--- src/rtl/frida_pkg.sv ---
// Shared types and constants for the FRIDA SPI configuration slave.
// Build option: SPI_READBACK_EN (see frida_spi_cfg.sv).
package frida_pkg;

    localparam int CFG_W_DEF = 180;
    localparam int CNT_W     = $clog2(CFG_W_DEF + 2);

    typedef enum logic [1:0] {
        IDLE,
        SHIFT,
        COMMIT
    } spi_state_t;

endpackage

--- src/rtl/frida_sync.sv ---
// Multi-flop bit synchronizer with selectable reset value.
// Build option: none.
module frida_sync #(
    parameter int   STAGES  = 2,
    parameter logic RST_VAL = 1'b0
) (
    input  logic clk,
    input  logic rst,
    input  logic i_d,
    output logic o_q
);

    logic [STAGES-1:0] r_ff;

    always_ff @(posedge clk or posedge rst) begin
        if (rst) begin
            r_ff <= {STAGES{RST_VAL}};
        end else begin
            r_ff <= {r_ff[STAGES-2:0], i_d};
        end
    end

    assign o_q = r_ff[STAGES-1];

endmodule

--- src/rtl/frida_spi_cfg.sv ---
// Oversampling SPI slave that commits whole CFG_W-bit frames to cfg_q.
// Build option: SPI_READBACK_EN shifts the previous cfg_q out on spi_sdo.
module frida_spi_cfg
    import frida_pkg::*;
#(
    parameter int CFG_W       = CFG_W_DEF,
    parameter int SYNC_STAGES = 2
) (
    input  logic             clk,
    input  logic             rst,
    input  logic             spi_sclk,
    input  logic             spi_sdi,
    input  logic             spi_cs_b,
    output logic             spi_sdo,
    output logic [CFG_W-1:0] cfg_q,
    output logic             cfg_valid,
    output logic             cfg_update,
    output logic             frame_err
);

    localparam int            CW       = $clog2(CFG_W + 2);
    localparam logic [CW-1:0] CNT_FULL = CW'(CFG_W);
    localparam logic [CW-1:0] CNT_SAT  = CW'(CFG_W + 1);

    logic w_sclk_s;
    logic w_sdi_s;
    logic w_cs_s;
    logic w_sclk_rise;
    logic w_cs_rise;
    logic [CFG_W-1:0] w_preload;

    logic             r_sclk_d;
    logic             r_cs_d;
    spi_state_t       r_state;
    logic [CW-1:0]    r_cnt;
    logic [CFG_W-1:0] r_sreg;
    logic [CFG_W-1:0] r_cfg;
    logic             r_valid;
    logic             r_update;
    logic             r_err;

    frida_sync #(.STAGES(SYNC_STAGES), .RST_VAL(1'b0)) u_sync_sclk (
        .clk (clk),
        .rst (rst),
        .i_d (spi_sclk),
        .o_q (w_sclk_s)
    );

    frida_sync #(.STAGES(SYNC_STAGES), .RST_VAL(1'b0)) u_sync_sdi (
        .clk (clk),
        .rst (rst),
        .i_d (spi_sdi),
        .o_q (w_sdi_s)
    );

    frida_sync #(.STAGES(SYNC_STAGES), .RST_VAL(1'b1)) u_sync_cs (
        .clk (clk),
        .rst (rst),
        .i_d (spi_cs_b),
        .o_q (w_cs_s)
    );

    assign w_sclk_rise = w_sclk_s & ~r_sclk_d;
    assign w_cs_rise   = w_cs_s & ~r_cs_d;

`ifdef SPI_READBACK_EN
    assign w_preload = r_cfg;
`else
    assign w_preload = '0;
`endif

    always_ff @(posedge clk or posedge rst) begin
        if (rst) begin
            r_sclk_d <= 1'b0;
            r_cs_d   <= 1'b1;
            r_state  <= IDLE;
            r_cnt    <= '0;
            r_sreg   <= '0;
            r_cfg    <= '0;
            r_valid  <= 1'b0;
            r_update <= 1'b0;
            r_err    <= 1'b0;
        end else begin
            r_sclk_d <= w_sclk_s;
            r_cs_d   <= w_cs_s;
            r_update <= 1'b0;
            r_err    <= 1'b0;
            unique case (r_state)
                IDLE: begin
                    // Level test also catches a cs fall that landed in COMMIT
                    if (!w_cs_s) begin
                        r_state <= SHIFT;
                        r_cnt   <= '0;
                        r_sreg  <= w_preload;
                    end
                end
                SHIFT: begin
                    if (w_cs_rise) begin
                        r_state <= COMMIT;
                    end else if (w_sclk_rise) begin
                        r_sreg <= {r_sreg[CFG_W-2:0], w_sdi_s};
                        if (r_cnt != CNT_SAT) begin
                            r_cnt <= r_cnt + 1'b1;
                        end
                    end
                end
                COMMIT: begin
                    if (r_cnt == CNT_FULL) begin
                        r_cfg    <= r_sreg;
                        r_valid  <= 1'b1;
                        r_update <= 1'b1;
                    end else begin
                        r_err <= 1'b1;
                    end
                    r_cnt   <= '0;
                    r_state <= IDLE;
                end
                default: r_state <= IDLE;
            endcase
        end
    end

`ifdef SPI_READBACK_EN
    logic r_sdo;

    always_ff @(posedge clk or posedge rst) begin
        if (rst) begin
            r_sdo <= 1'b0;
        end else begin
            r_sdo <= w_cs_s ? 1'b0 : r_sreg[CFG_W-1];
        end
    end

    assign spi_sdo = r_sdo;
`else
    assign spi_sdo = 1'b0;
`endif

    assign cfg_q      = r_cfg;
    assign cfg_valid  = r_valid;
    assign cfg_update = r_update;
    assign frame_err  = r_err;

endmodule

--- config.mk ---
export PLATFORM = asap7
export DESIGN_NAME = frida_spi_cfg
export DESIGN_NICKNAME = d
export VERILOG_FILES = /design/src/rtl/frida_pkg.sv /design/src/rtl/frida_sync.sv /design/src/rtl/frida_spi_cfg.sv
export SDC_FILE = /design/constraint.sdc
export NUM_CORES = 1
export LEC_CHECK = 0
export BUFFER_PORTS_ARGS = -buffer_cell BUFx2_ASAP7_75t_R
export CORE_ASPECT_RATIO = 0.75
export CORE_UTILIZATION = 45
export CORNER = TC
export CTS_CLUSTER_SIZE = 25
export DETAILED_ROUTE_END_ITERATION = 10
export GPL_TIMING_DRIVEN = 0
export PLACE_DENSITY_LB_ADDON = 0.25
export SYNTH_ARGS = -nofsm -noshare
export SYNTH_HDL_FRONTEND = slang
export SYNTH_SLANG_ARGS = --single-unit
--- constraint.sdc ---
# times in ps, capacitances in fF
create_clock -name clk -period 2230 [get_ports clk]
set_input_delay 223 -clock clk [delete_from_list [all_inputs] [get_ports clk]]
set_output_delay 223 -clock clk [all_outputs]
set_load 5 [all_outputs]
==> results.cfg, run 1 <==
[power_and_ir_drop]
p_leak_nw = 206
p_total_mw = 0.278
swShare_pct = 31.8
ir_worst_vdd_mv = 0.595
net-switching-power_mw = 0.0885
p_comb_share_pct = 9.2
clockPowerShare_pct = 51.0
p_per_area_nw_per_um2 = 1010
power_frac_seq_pct = 39.9
internal_power_mw = 0.190

[clocking]
postCtsHoldBufs = 0
htreeDepth = 1
numCtsBuffers = 20
cts.sinks = 381
clkSlewWorstSetupHoldPaths_ps = 17
cts_tree = done
cts_resized = 0
root_buffer = BUFx8
cts_buffer_depth = 3
cts_setup_buffers = 0
clk_latency_ps = 94

[timing]
setup_viol = 0
skew_ps = 10.9
whs_ps = 47.3
tightest_slew_ps = 141
slew_viol_final = 0
fin_crit_sh_pct = 22.5
slew_headroom_pct = 55.9
finalSetupTns_ps = 0
min_period_ps = 503
final_hold_viol_count = 0
max_freq_ghz = 1.99
rsz0062_at_grt = no
layout_setup_ws_ps = 1727

[final_layout]
regArea_um2 = 144
antenna-diode-count = 0
nets = 1853
area_growth_pct = 20.5
drive_gt1_share_pct = 27.0
finalNonFillerCells = 2040
stdcell_area_um2 = 274
num-fill-cells = 2475
multi_input_area_um2 = 65.4
final_util_pct = 55.2

[route]
drc = 0
drt-total-wl_um = 4080
drtIter0Drc = 494
antenna_left = 0
dr.pass1.iters = 4
wl_per_cell_um = 2.00
vias = 13600
vias_per_cell = 6.68

[setup_path]
cpMostUsedCell = BUFx24
timing.critical_path.buf_inv = 7
critical_path.startpoint_type = input pin
crit_chain = BUFx2 -> INVx4 -> BUFx24 -> BUFx24 -> BUFx16f -> BUFx24 -> BUFx24
end_kind = asynchronous set/reset pin
cp.arrival_ps = 580
worstPathMaxFanout = 61
cpPeakStageDelay_ps = 57
critPathKind = in2async
required_ps = 2307
crit_family = buffers and inverters
cpMaxStageDelayCell = BUFx24

[place]
dp.final_hpwl_um = 2890
dpl_cell_area_um2 = 266
pre_cts_ws_ps = 1691
placedCellCount = 2004
port_buffers = 187
gp_congestion = 0.550

[synth]
synth_top_cell_by_area = DFFASRHQNx1
synth_warnings = 1
synth_most_common_cell = DFFASRHQNx1
synthesis.area_um2 = 228
synth_flop_cell = DFFASRHQNx1
ys_ff_latch = 381
netlist_top_cells_count = DFFASRHQNx1, INVx1, NAND2x1
ys_seq_area_share_pct = 63.4
yosysUniqueCellTypes = 28
ys_async_sr_fraction_pct = 100
synthTopCellsByArea = DFFASRHQNx1, OAI22x1, OA21x2
syn_inst = 1252
avgSynthCellArea_um2 = 0.182
synth_top_area_share_pct = 63.4

[min_path]
hold_path.class = reg2reg

[floorplanning]
core_area_um2 = 497
io_pins = 189
die_area_um2 = 601
die_h_um = 21.5
num_rows = 71
initial_core_util_pct = 45.8
die_x_um = 28.0

[grt]
grt_max_degree = 62
grt_usage_pct = 8.17
grt_pass1_vias = 12500
grt-ovfl-total = 0
grt_pass1_wl_um = 6580

[run_status]
status = finished, final reports clean

[job]
maxCapViolations = 0
-- logic make-up (layout without fill, tap and decap cells) --
kind of cell | after synthesis | in the layout | synth area share [%]
other cells | 2 | 382 | 0.0384
compound gates | 377 | 377 | 20.5
flops | 381 | 381 | 63.4
simple gates | 211 | 211 | 8.26
buf+inv | 281 | 511 | 7.83
-- worst paths after layout --
check | startpoint | end | slack, ps | cells after the start
setup / recovery | rst | u_sync_cs.r_ff[1]$_DFF_PP1_ | 1727 | 7
max in group clk | cfg_q[76]$_DFFE_PP0P_ | cfg_q[76] | 1806 | 2
hold / removal | u_sync_sclk.r_ff[0]$_DFF_PP0_ | u_sync_sclk.r_ff[1]$_DFF_PP0_ | 47 | 1
hold reg to reg | u_sync_sclk.r_ff[0]$_DFF_PP0_ | u_sync_sclk.r_ff[1]$_DFF_PP0_ | 47 | 1
setup reg to reg | r_state[0]$_DFFE_PP0P_ | r_sreg[29]$_DFFE_PP0P_ | 1887 | 7
min in group asynchronous | rst | cfg_q[27]$_DFFE_PP0P_ | 162 | 2
-- cell usage in the layout (no fill, tap or decap), types with 2 or more instances in the layout --
cell type	n
DFFASRHQNx1	381
TIEHIx1	381
BUFx2	209
INVx1	197
NAND2x1	183
OA21x2	181
OAI22x1	180
BUFx6f	23
BUFx3	20
BUFx16f	19
BUFx4f	18
NOR2x1	7
BUFx8	7
OAI21x1	6
AND3x1	6
AO21x1	6
BUFx24	6
AND2x2	4
OR4x1	3
INVx3	3
BUFx10	3
OR3x1	2
NOR3x1	2
NAND3x1	2
BUFx12f	2
INVx5	2
-- power groups by stage --
stage / Combinational, mW / Clock (mW) / Sequential (mW)
final: 0.0255 / 0.142 / 0.111
after global placement: 0.0234 / 0 / 0.114
after global routing: 0.0271 / 0.150 / 0.111
after floorplan: 0.0212 / 0 / 0.114
after detailed placement: 0.0254 / 0 / 0.114
after CTS: 0.0254 / 0.144 / 0.111
-- area by class of cell --
| cell class | count | share of cell area [%] |
|---|---|---|
| buffer | 82 | 3.32 |
| sequential | 381 | 52.6 |
| clock buffer | 31 | 2.85 |
| timing repair buffer | 194 | 6.04 |
| clock inverter | 5 | 0.154 |
| tap | 178 | 1.89 |
| multi-input combinational | 588 | 23.8 |
| tie | 382 | 6.09 |
| inverter | 199 | 3.19 |
-- metal layers --
layer | part of all wire (%) | wire [um] | GRT usage (%) | vias to the layer above
M2 | 40 | 1640 | 20.8 | 7895
M4 | 8.5 | 346 | 2.26 | 144
M5 | 3.0 | 122 | 1.34 | 0
M7 | 0 | 0 | 0 | -
M6 | 0 | 0 | 0 | 0
M3 | 48 | 1980 | 16.0 | 717
M1 | - | - | - | 4876
-- sequential cells by signal (all words and copies together) (netlist names), 2 cells and up --
signal	count
u_sync_sclk.r_ff	2
r_state	2
r_cnt	8
r_sreg	180
u_sync_sdi.r_ff	2
u_sync_cs.r_ff	2
cfg_q	180
Note: power is estimated with default switching activity, not from simulation.
==> run 2, diff against run 1 <==
clock period = 520 ps   (was 2230 ps; I/O delays follow)
==> run 2 against run 1 <==
Net effect: the run now ends with max-slew violations unresolved; via count increased by 0.18%; largest cell class unchanged; die area is the same; worst hold slack worse by 41 ps; sequential cell count is the same; final cell count rose by 0.29%; total power rose to 4.2 times the previous value; worst setup slack lost 1500 ps.
==> results.cfg, run 2 (same netlist as run 1, synthesis figures left out) <==
[timing]
min_period_ps = 338
slew_viol_final = 34
final_hold_viol_count = 0
layout_setup_ws_ps = 182
tightest_slew_ps = 343
rsz0062_at_grt = no
fin_crit_sh_pct = 64.9
slew_headroom_pct = -7.19
setup_viol = 0
max_freq_ghz = 2.96
skew_ps = 9.55

[final_layout]
final_util_pct = 55.1
area_growth_pct = 20.2
antenna-diode-count = 0
nets = 1862
finalNonFillerCells = 2046
stdcell_area_um2 = 274
drive_gt1_share_pct = 27.2
final_cell_mix = DFFASRHQNx1, TIEHIx1, BUFx2

[route]
wl_per_cell_um = 1.99
drtIter0Drc = 446
wl_m2_um = 1610
drc = 0
route.m4.wl_um = 341
dr.pass1.iters = 4
drt-total-wl_um = 4070
antenna_left = 0
wl_m3_um = 1990
vias = 13700
vias_per_cell = 6.67

[floorplanning]
die_h_um = 21.5
initial_core_util_pct = 45.8
die_x_um = 28.0
io_pins = 189
core_area_um2 = 497
die_area_um2 = 601
num_rows = 71

[clocking]
cts_tree = done
clkSlewWorstSetupHoldPaths_ps = 16
htreeDepth = 1
cts_setup_buffers = 0
numCtsBuffers = 21
clk_latency_ps = 91
root_buffer = BUFx8
cts_resized = 0
postCtsHoldBufs = 11
cts.sinks = 381
cts_buffer_depth = 3

[place]
pre_cts_ws_ps = 185
placedCellCount = 2000
port_buffers = 187
gp_congestion = 0.541
dp.final_hpwl_um = 2820
dpl_cell_area_um2 = 265

[power_and_ir_drop]
swShare_pct = 32.7
p_per_area_nw_per_um2 = 4290
p_comb_share_pct = 9.1
power_frac_seq_pct = 40.6
p_leak_nw = 204
ir_worst_vdd_mv = 3.20
net-switching-power_mw = 0.383
clockPowerShare_pct = 50.3
internal_power_mw = 0.790

[setup_path]
regToRegEndpoint = r_sreg[4]$_DFFE_PP0P_
cpPeakStageDelay_ps = 79
required_ps = 584
critical_path.startpoint_type = register
critPathKind = reg2reg
end_kind = register
cp.arrival_ps = 402
cpMaxStageDelayCell = DFFASRHQNx1
r2r.worst_path.cells = 7
crit_chain = INVx2 -> NAND2x1 -> OR4x1 -> BUFx3 -> BUFx4f -> BUFx6f -> OAI22x1
rrSetupSlack_ps = 182
r2r-start = r_state[0]$_DFFE_PP0P_
worstPathMaxFanout = 10

[grt]
grt_usage_pct = 8.14
grt-ovfl-total = 0
grt_pass1_vias = 12400
grt_max_degree = 124
grt_pass1_wl_um = 6560

[run_status]
status = finished with violations
violations = max-slew violations

[job]
maxCapViolations = 0

[min_path]
hold_path.class = in2async
run 2: changes by cell type in the layout (fill, tap and decap cells not counted), sizes merged:
cell,change
BUF,+3
INV,+3
run 2: stage by stage:
step	hold WS (ps)	total power, mW	setup TNS (ps)
after detailed placement	47.0	0.594	0
after global routing	2.12	1.21	0
after CTS	2.52	1.18	0
final	6.10	1.17	0
after floorplan	41.6	0.579	0
after global placement	47.1	0.589	-119
run 2: how the worst max path moves through the flow:
stage                                start                     endpoint  slack (ps)  depth (start not counted)
finish              r_state[0]$_DFFE_PP0P_        r_sreg[4]$_DFFE_PP0P_         182                          7
global route        r_state[0]$_DFFE_PP0P_        r_sreg[5]$_DFFE_PP0P_         169                          7
CTS                 r_state[0]$_DFFE_PP0P_       r_sreg[34]$_DFFE_PP0P_         179                          7
detailed placement  r_state[0]$_DFFE_PP0P_        r_sreg[4]$_DFFE_PP0P_         185                          7
global placement                       rst  u_sync_cs.r_ff[0]$_DFF_PP1_         -40                          2
floorplan                              rst             r_cs_d$_DFF_PP1_         101                          1
run 2: cell type report:
class / instances / area, um^2
fillers: 2447 / 223
flip-flops and latches: 381 / 144
multi-input cells: 588 / 65.4
tie cells: 382 / 16.7
repair buffers: 202 / 16.2
plain buffers: 82 / 9.11
inverters: 199 / 8.86
clock buffers: 26 / 7.10
well taps: 178 / 5.19
clock inverters: 8 / 0.714
run 2: layer usage:
layer  vias to the layer above  share of wire (%)  global-route usage [%]
M6                           0                  0                       0
M3                         742                 49                    15.8
M5                           0                3.3                    1.54
M2                        7886                 39                    20.9
M1                        4891                  -                       -
M4                         138                8.4                    1.94
M7                           -                  0                       0
run 2: critical path: cells and delay by family, from the launching register on:
family | cells | cell delay (ps)
AO/OA/AOI/OAI | 1 | 17
buffers and inverters | 4 | 119
AND/OR/NAND/NOR | 2 | 86
flip-flops | 1 | 79
run 2: power by group through the flow:
stage	combinational (mW)	sequential (mW)	clock [mW]
2_1_floorplan	0.0906	0.489	0
3_3_place_gp	0.100	0.489	0
3_5_place_dp	0.104	0.489	0
4_1_cts	0.106	0.477	0.600
5_1_grt	0.114	0.476	0.624
6_report	0.107	0.476	0.590
==> run 3, diff against run 2 <==
ABC_AREA = 1   (was default)
clock period = 350 ps   (was 520 ps; I/O delays follow)
==> run 3 against run 2 <==
Net effect: the flow still finishes with violations (max-slew violations); synthesized cell count increased by 33%; critical path depth increased by 1; non-clock buffer count increased by 26; final cell count increased by 21%; core utilization decreased by 1.6 points; first-iteration DRC count decreased by 35%; routed wire length increased by 16%; register-to-register slack got worse by 170 ps; via count increased by 14%; sequential share of layout area decreased by 6.3 points.
==> results.cfg, run 3 <==
[run_status]
status = finished with violations
violations = max-slew violations

[clocking]
cts.sinks = 381
htreeDepth = 1
clkSlewWorstSetupHoldPaths_ps = 18
root_buffer = BUFx8
clk_latency_ps = 95
cts_tree = done
cts_buffer_depth = 3
numCtsBuffers = 21

[power_and_ir_drop]
clockPowerShare_pct = 48.4
p_comb_share_pct = 12.6
power_frac_seq_pct = 39.0
ir_worst_vdd_mv = 3.21
internal_power_mw = 1.20
p_leak_nw = 223
p_per_area_nw_per_um2 = 5930
swShare_pct = 34.8
net-switching-power_mw = 0.641
p_total_mw = 1.84

[place]
gp_congestion = 0.542
dpl_cell_area_um2 = 301
port_buffers = 187
dp.final_hpwl_um = 3440

[timing]
skew_ps = 11.7
setup_viol = 0
tightest_slew_ps = 352
rsz0062_at_grt = no
max_freq_ghz = 2.94
fin_crit_sh_pct = 97.3
slew_viol_final = 49
slew_headroom_pct = -9.86
finalSetupTns_ps = 0
final_hold_viol_count = 0
min_period_ps = 340

[setup_path]
crit_chain = NOR2x1 -> AND2x2 -> AND3x1 -> BUFx2 -> BUFx2 -> BUFx2 -> NAND3x1 -> OAI21x1
cp.arrival_ps = 409
crit_family = buffers and inverters
cpPeakStageDelay_ps = 74
worstPathMaxFanout = 10
cpMostUsedCell = BUFx2
critical_path.startpoint_type = register
timing.critical_path.buf_inv = 3
cpMaxStageDelayCell = DFFASRHQNx1
critPathKind = reg2reg
required_ps = 419
end_kind = register

[route]
wl_per_cell_um = 1.91
vias_per_cell = 6.30
antenna_left = 0
dr.pass1.iters = 4
vias = 15600
wl_m2_um = 1900
drt-total-wl_um = 4730
drtIter0Drc = 290
drc = 0
route.m4.wl_um = 374
wl_m3_um = 2330

[synth]
synthesis.area_um2 = 264
synth_comb_area_leader = simple AND/OR/NAND/NOR gates
synth_xor_xnor_area_share_pct = 0.0608
synth-simple-area-share_pct = 18.5
ys_seq_area_share_pct = 54.7
yosysUniqueCellTypes = 22
ys_async_sr_fraction_pct = 100
synth_top_area_share_pct = 54.7
synthTopCellsByArea = DFFASRHQNx1, OAI21x1, NAND3x1
synth_most_common_cell = INVx1
synth_top_cell_by_area = DFFASRHQNx1
synth_compound_area_share_pct = 17.0
avgSynthCellArea_um2 = 0.159
syn_inst = 1660
ys_ff_latch = 381
synth_flop_cell = DFFASRHQNx1
synth_warnings = 1
synth_fa_ha_area_share_pct = 0
netlist_top_cells_count = INVx1, DFFASRHQNx1, OAI21x1

[grt]
grt_pass1_vias = 14900
grt_max_degree = 108
grt_usage_pct = 8.33
grt-ovfl-total = 0
grt_pass1_wl_um = 7690

[floorplanning]
die_h_um = 23.0
io_pins = 189
core_area_um2 = 580
initial_core_util_pct = 45.5
die_x_um = 30.0
die_area_um2 = 688
num_rows = 77

[final_layout]
drive_gt1_share_pct = 15.8
area_growth_pct = 17.7
nets = 2276
stdcell_area_um2 = 311
antenna-diode-count = 0
final_common_cell = INVx1
final_cell_mix = INVx1, DFFASRHQNx1, TIEHIx1
num-fill-cells = 2969

[min_path]
hold_path.class = in2reg

[job]
maxCapViolations = 0
[run 3: cell types whose count changed after synthesis, moves of 3 or more]
cell     before  now
OAI21x1       6  376
INVx1       198  383
OA21x2      181    0
OAI22x1     180    0
NAND3x1       2  181
BUFx2        19   61
BUFx4f       18    0
NAND2x1     183  197
BUFx6f       23   13
BUFx3        20   28
NOR2x1        7   11
AND3x1        6    3
AOI21x1       1    4
OR4x1         3    0
[run 3: per-stage QoR]
| stage | util [%] | instances | hold WS (ps) | setup WS, ps |
|---|---|---|---|---|
| after detailed placement | 51.9 | 2423 | 40.6 | 8.10 |
| final | 53.5 | 2478 | 7.26 | 9.55 |
| after CTS | 53.5 | 2476 | 2.95 | 9.35 |
| after global placement | 51.7 | 2420 | 40.4 | -138 |
| after floorplan | - | 2040 | 24.6 | 19.9 |
| after global routing | 53.5 | 2478 | 1.67 | 0.0321 |
[run 3: worst paths after layout]
kind	startpoint	endpoint	slack, ps	cells after the start
setup / recovery	r_cnt[4]$_DFFE_PP0P_	cfg_q[65]$_DFFE_PP0P_	10	8
hold / removal	spi_cs_b	u_sync_cs.r_ff[0]$_DFF_PP1_	7	5
setup reg to reg	r_cnt[4]$_DFFE_PP0P_	cfg_q[65]$_DFFE_PP0P_	10	8
hold reg to reg	u_sync_sclk.r_ff[1]$_DFF_PP0_	r_sclk_d$_DFF_PP0_	44	1
max in group asynchronous	rst	u_sync_cs.r_ff[0]$_DFF_PP1_	104	6
min in group asynchronous	rst	cfg_q[161]$_DFFE_PP0P_	11	5
[run 3: metal layers]
layer	track usage, %	vias up	share of wire [%]
M7	0	-	0
M6	0	0	0
M3	16.8	662	49
M1	-	5917	-
M5	1.38	0	2.7
M2	20.7	8888	40
M4	2.04	146	7.9
[run 3: kinds of logic (layout without fill, tap and decap cells)]
kind of cell	after synthesis	after routing
buffers and inverters	487	732
AND/OR/NAND/NOR	404	404
AO/OA/AOI/OAI	385	385
flip-flops	381	381
other	2	382
XOR/XNOR	1	1
[run 3: repair_timing]
item,CTS,global route
endpoints found under the setup margin,0,43
hold buffers,16,0
resized for setup,0,2
endpoints found under the hold margin,77,0
setup buffers,0,2
[run 3: layout make-up]
cell class / instances / area [um^2] / share of cell area, %
Sequential cell: 381 / 144 / 46.5
Tap cell: 193 / 5.63 / 1.81
Multi-Input combinational cell: 790 / 93.7 / 30.2
Tie cell: 382 / 16.7 / 5.38
Clock inverter: 10 / 0.846 / 0.272
Inverter: 385 / 17.0 / 5.48
Clock buffer: 27 / 7.13 / 2.29
Timing Repair Buffer: 208 / 16.3 / 5.24
Buffer: 102 / 8.92 / 2.87
[run 3: worst min-delay path, cell delays in order]
cell	delay [ps]
BUFx2	15
BUFx2	17
BUFx2	17
BUFx2	17
BUFx2	17
[run 3: power groups by stage]
stage                     clock network, mW  registers [mW]  logic (mW)
after floorplan                           0           0.738       0.195
after global placement                    0           0.740       0.220
after detailed placement                  0           0.740       0.226
after CTS                             0.907           0.721       0.230
after global routing                  0.943           0.718       0.245
final                                 0.892           0.719       0.232
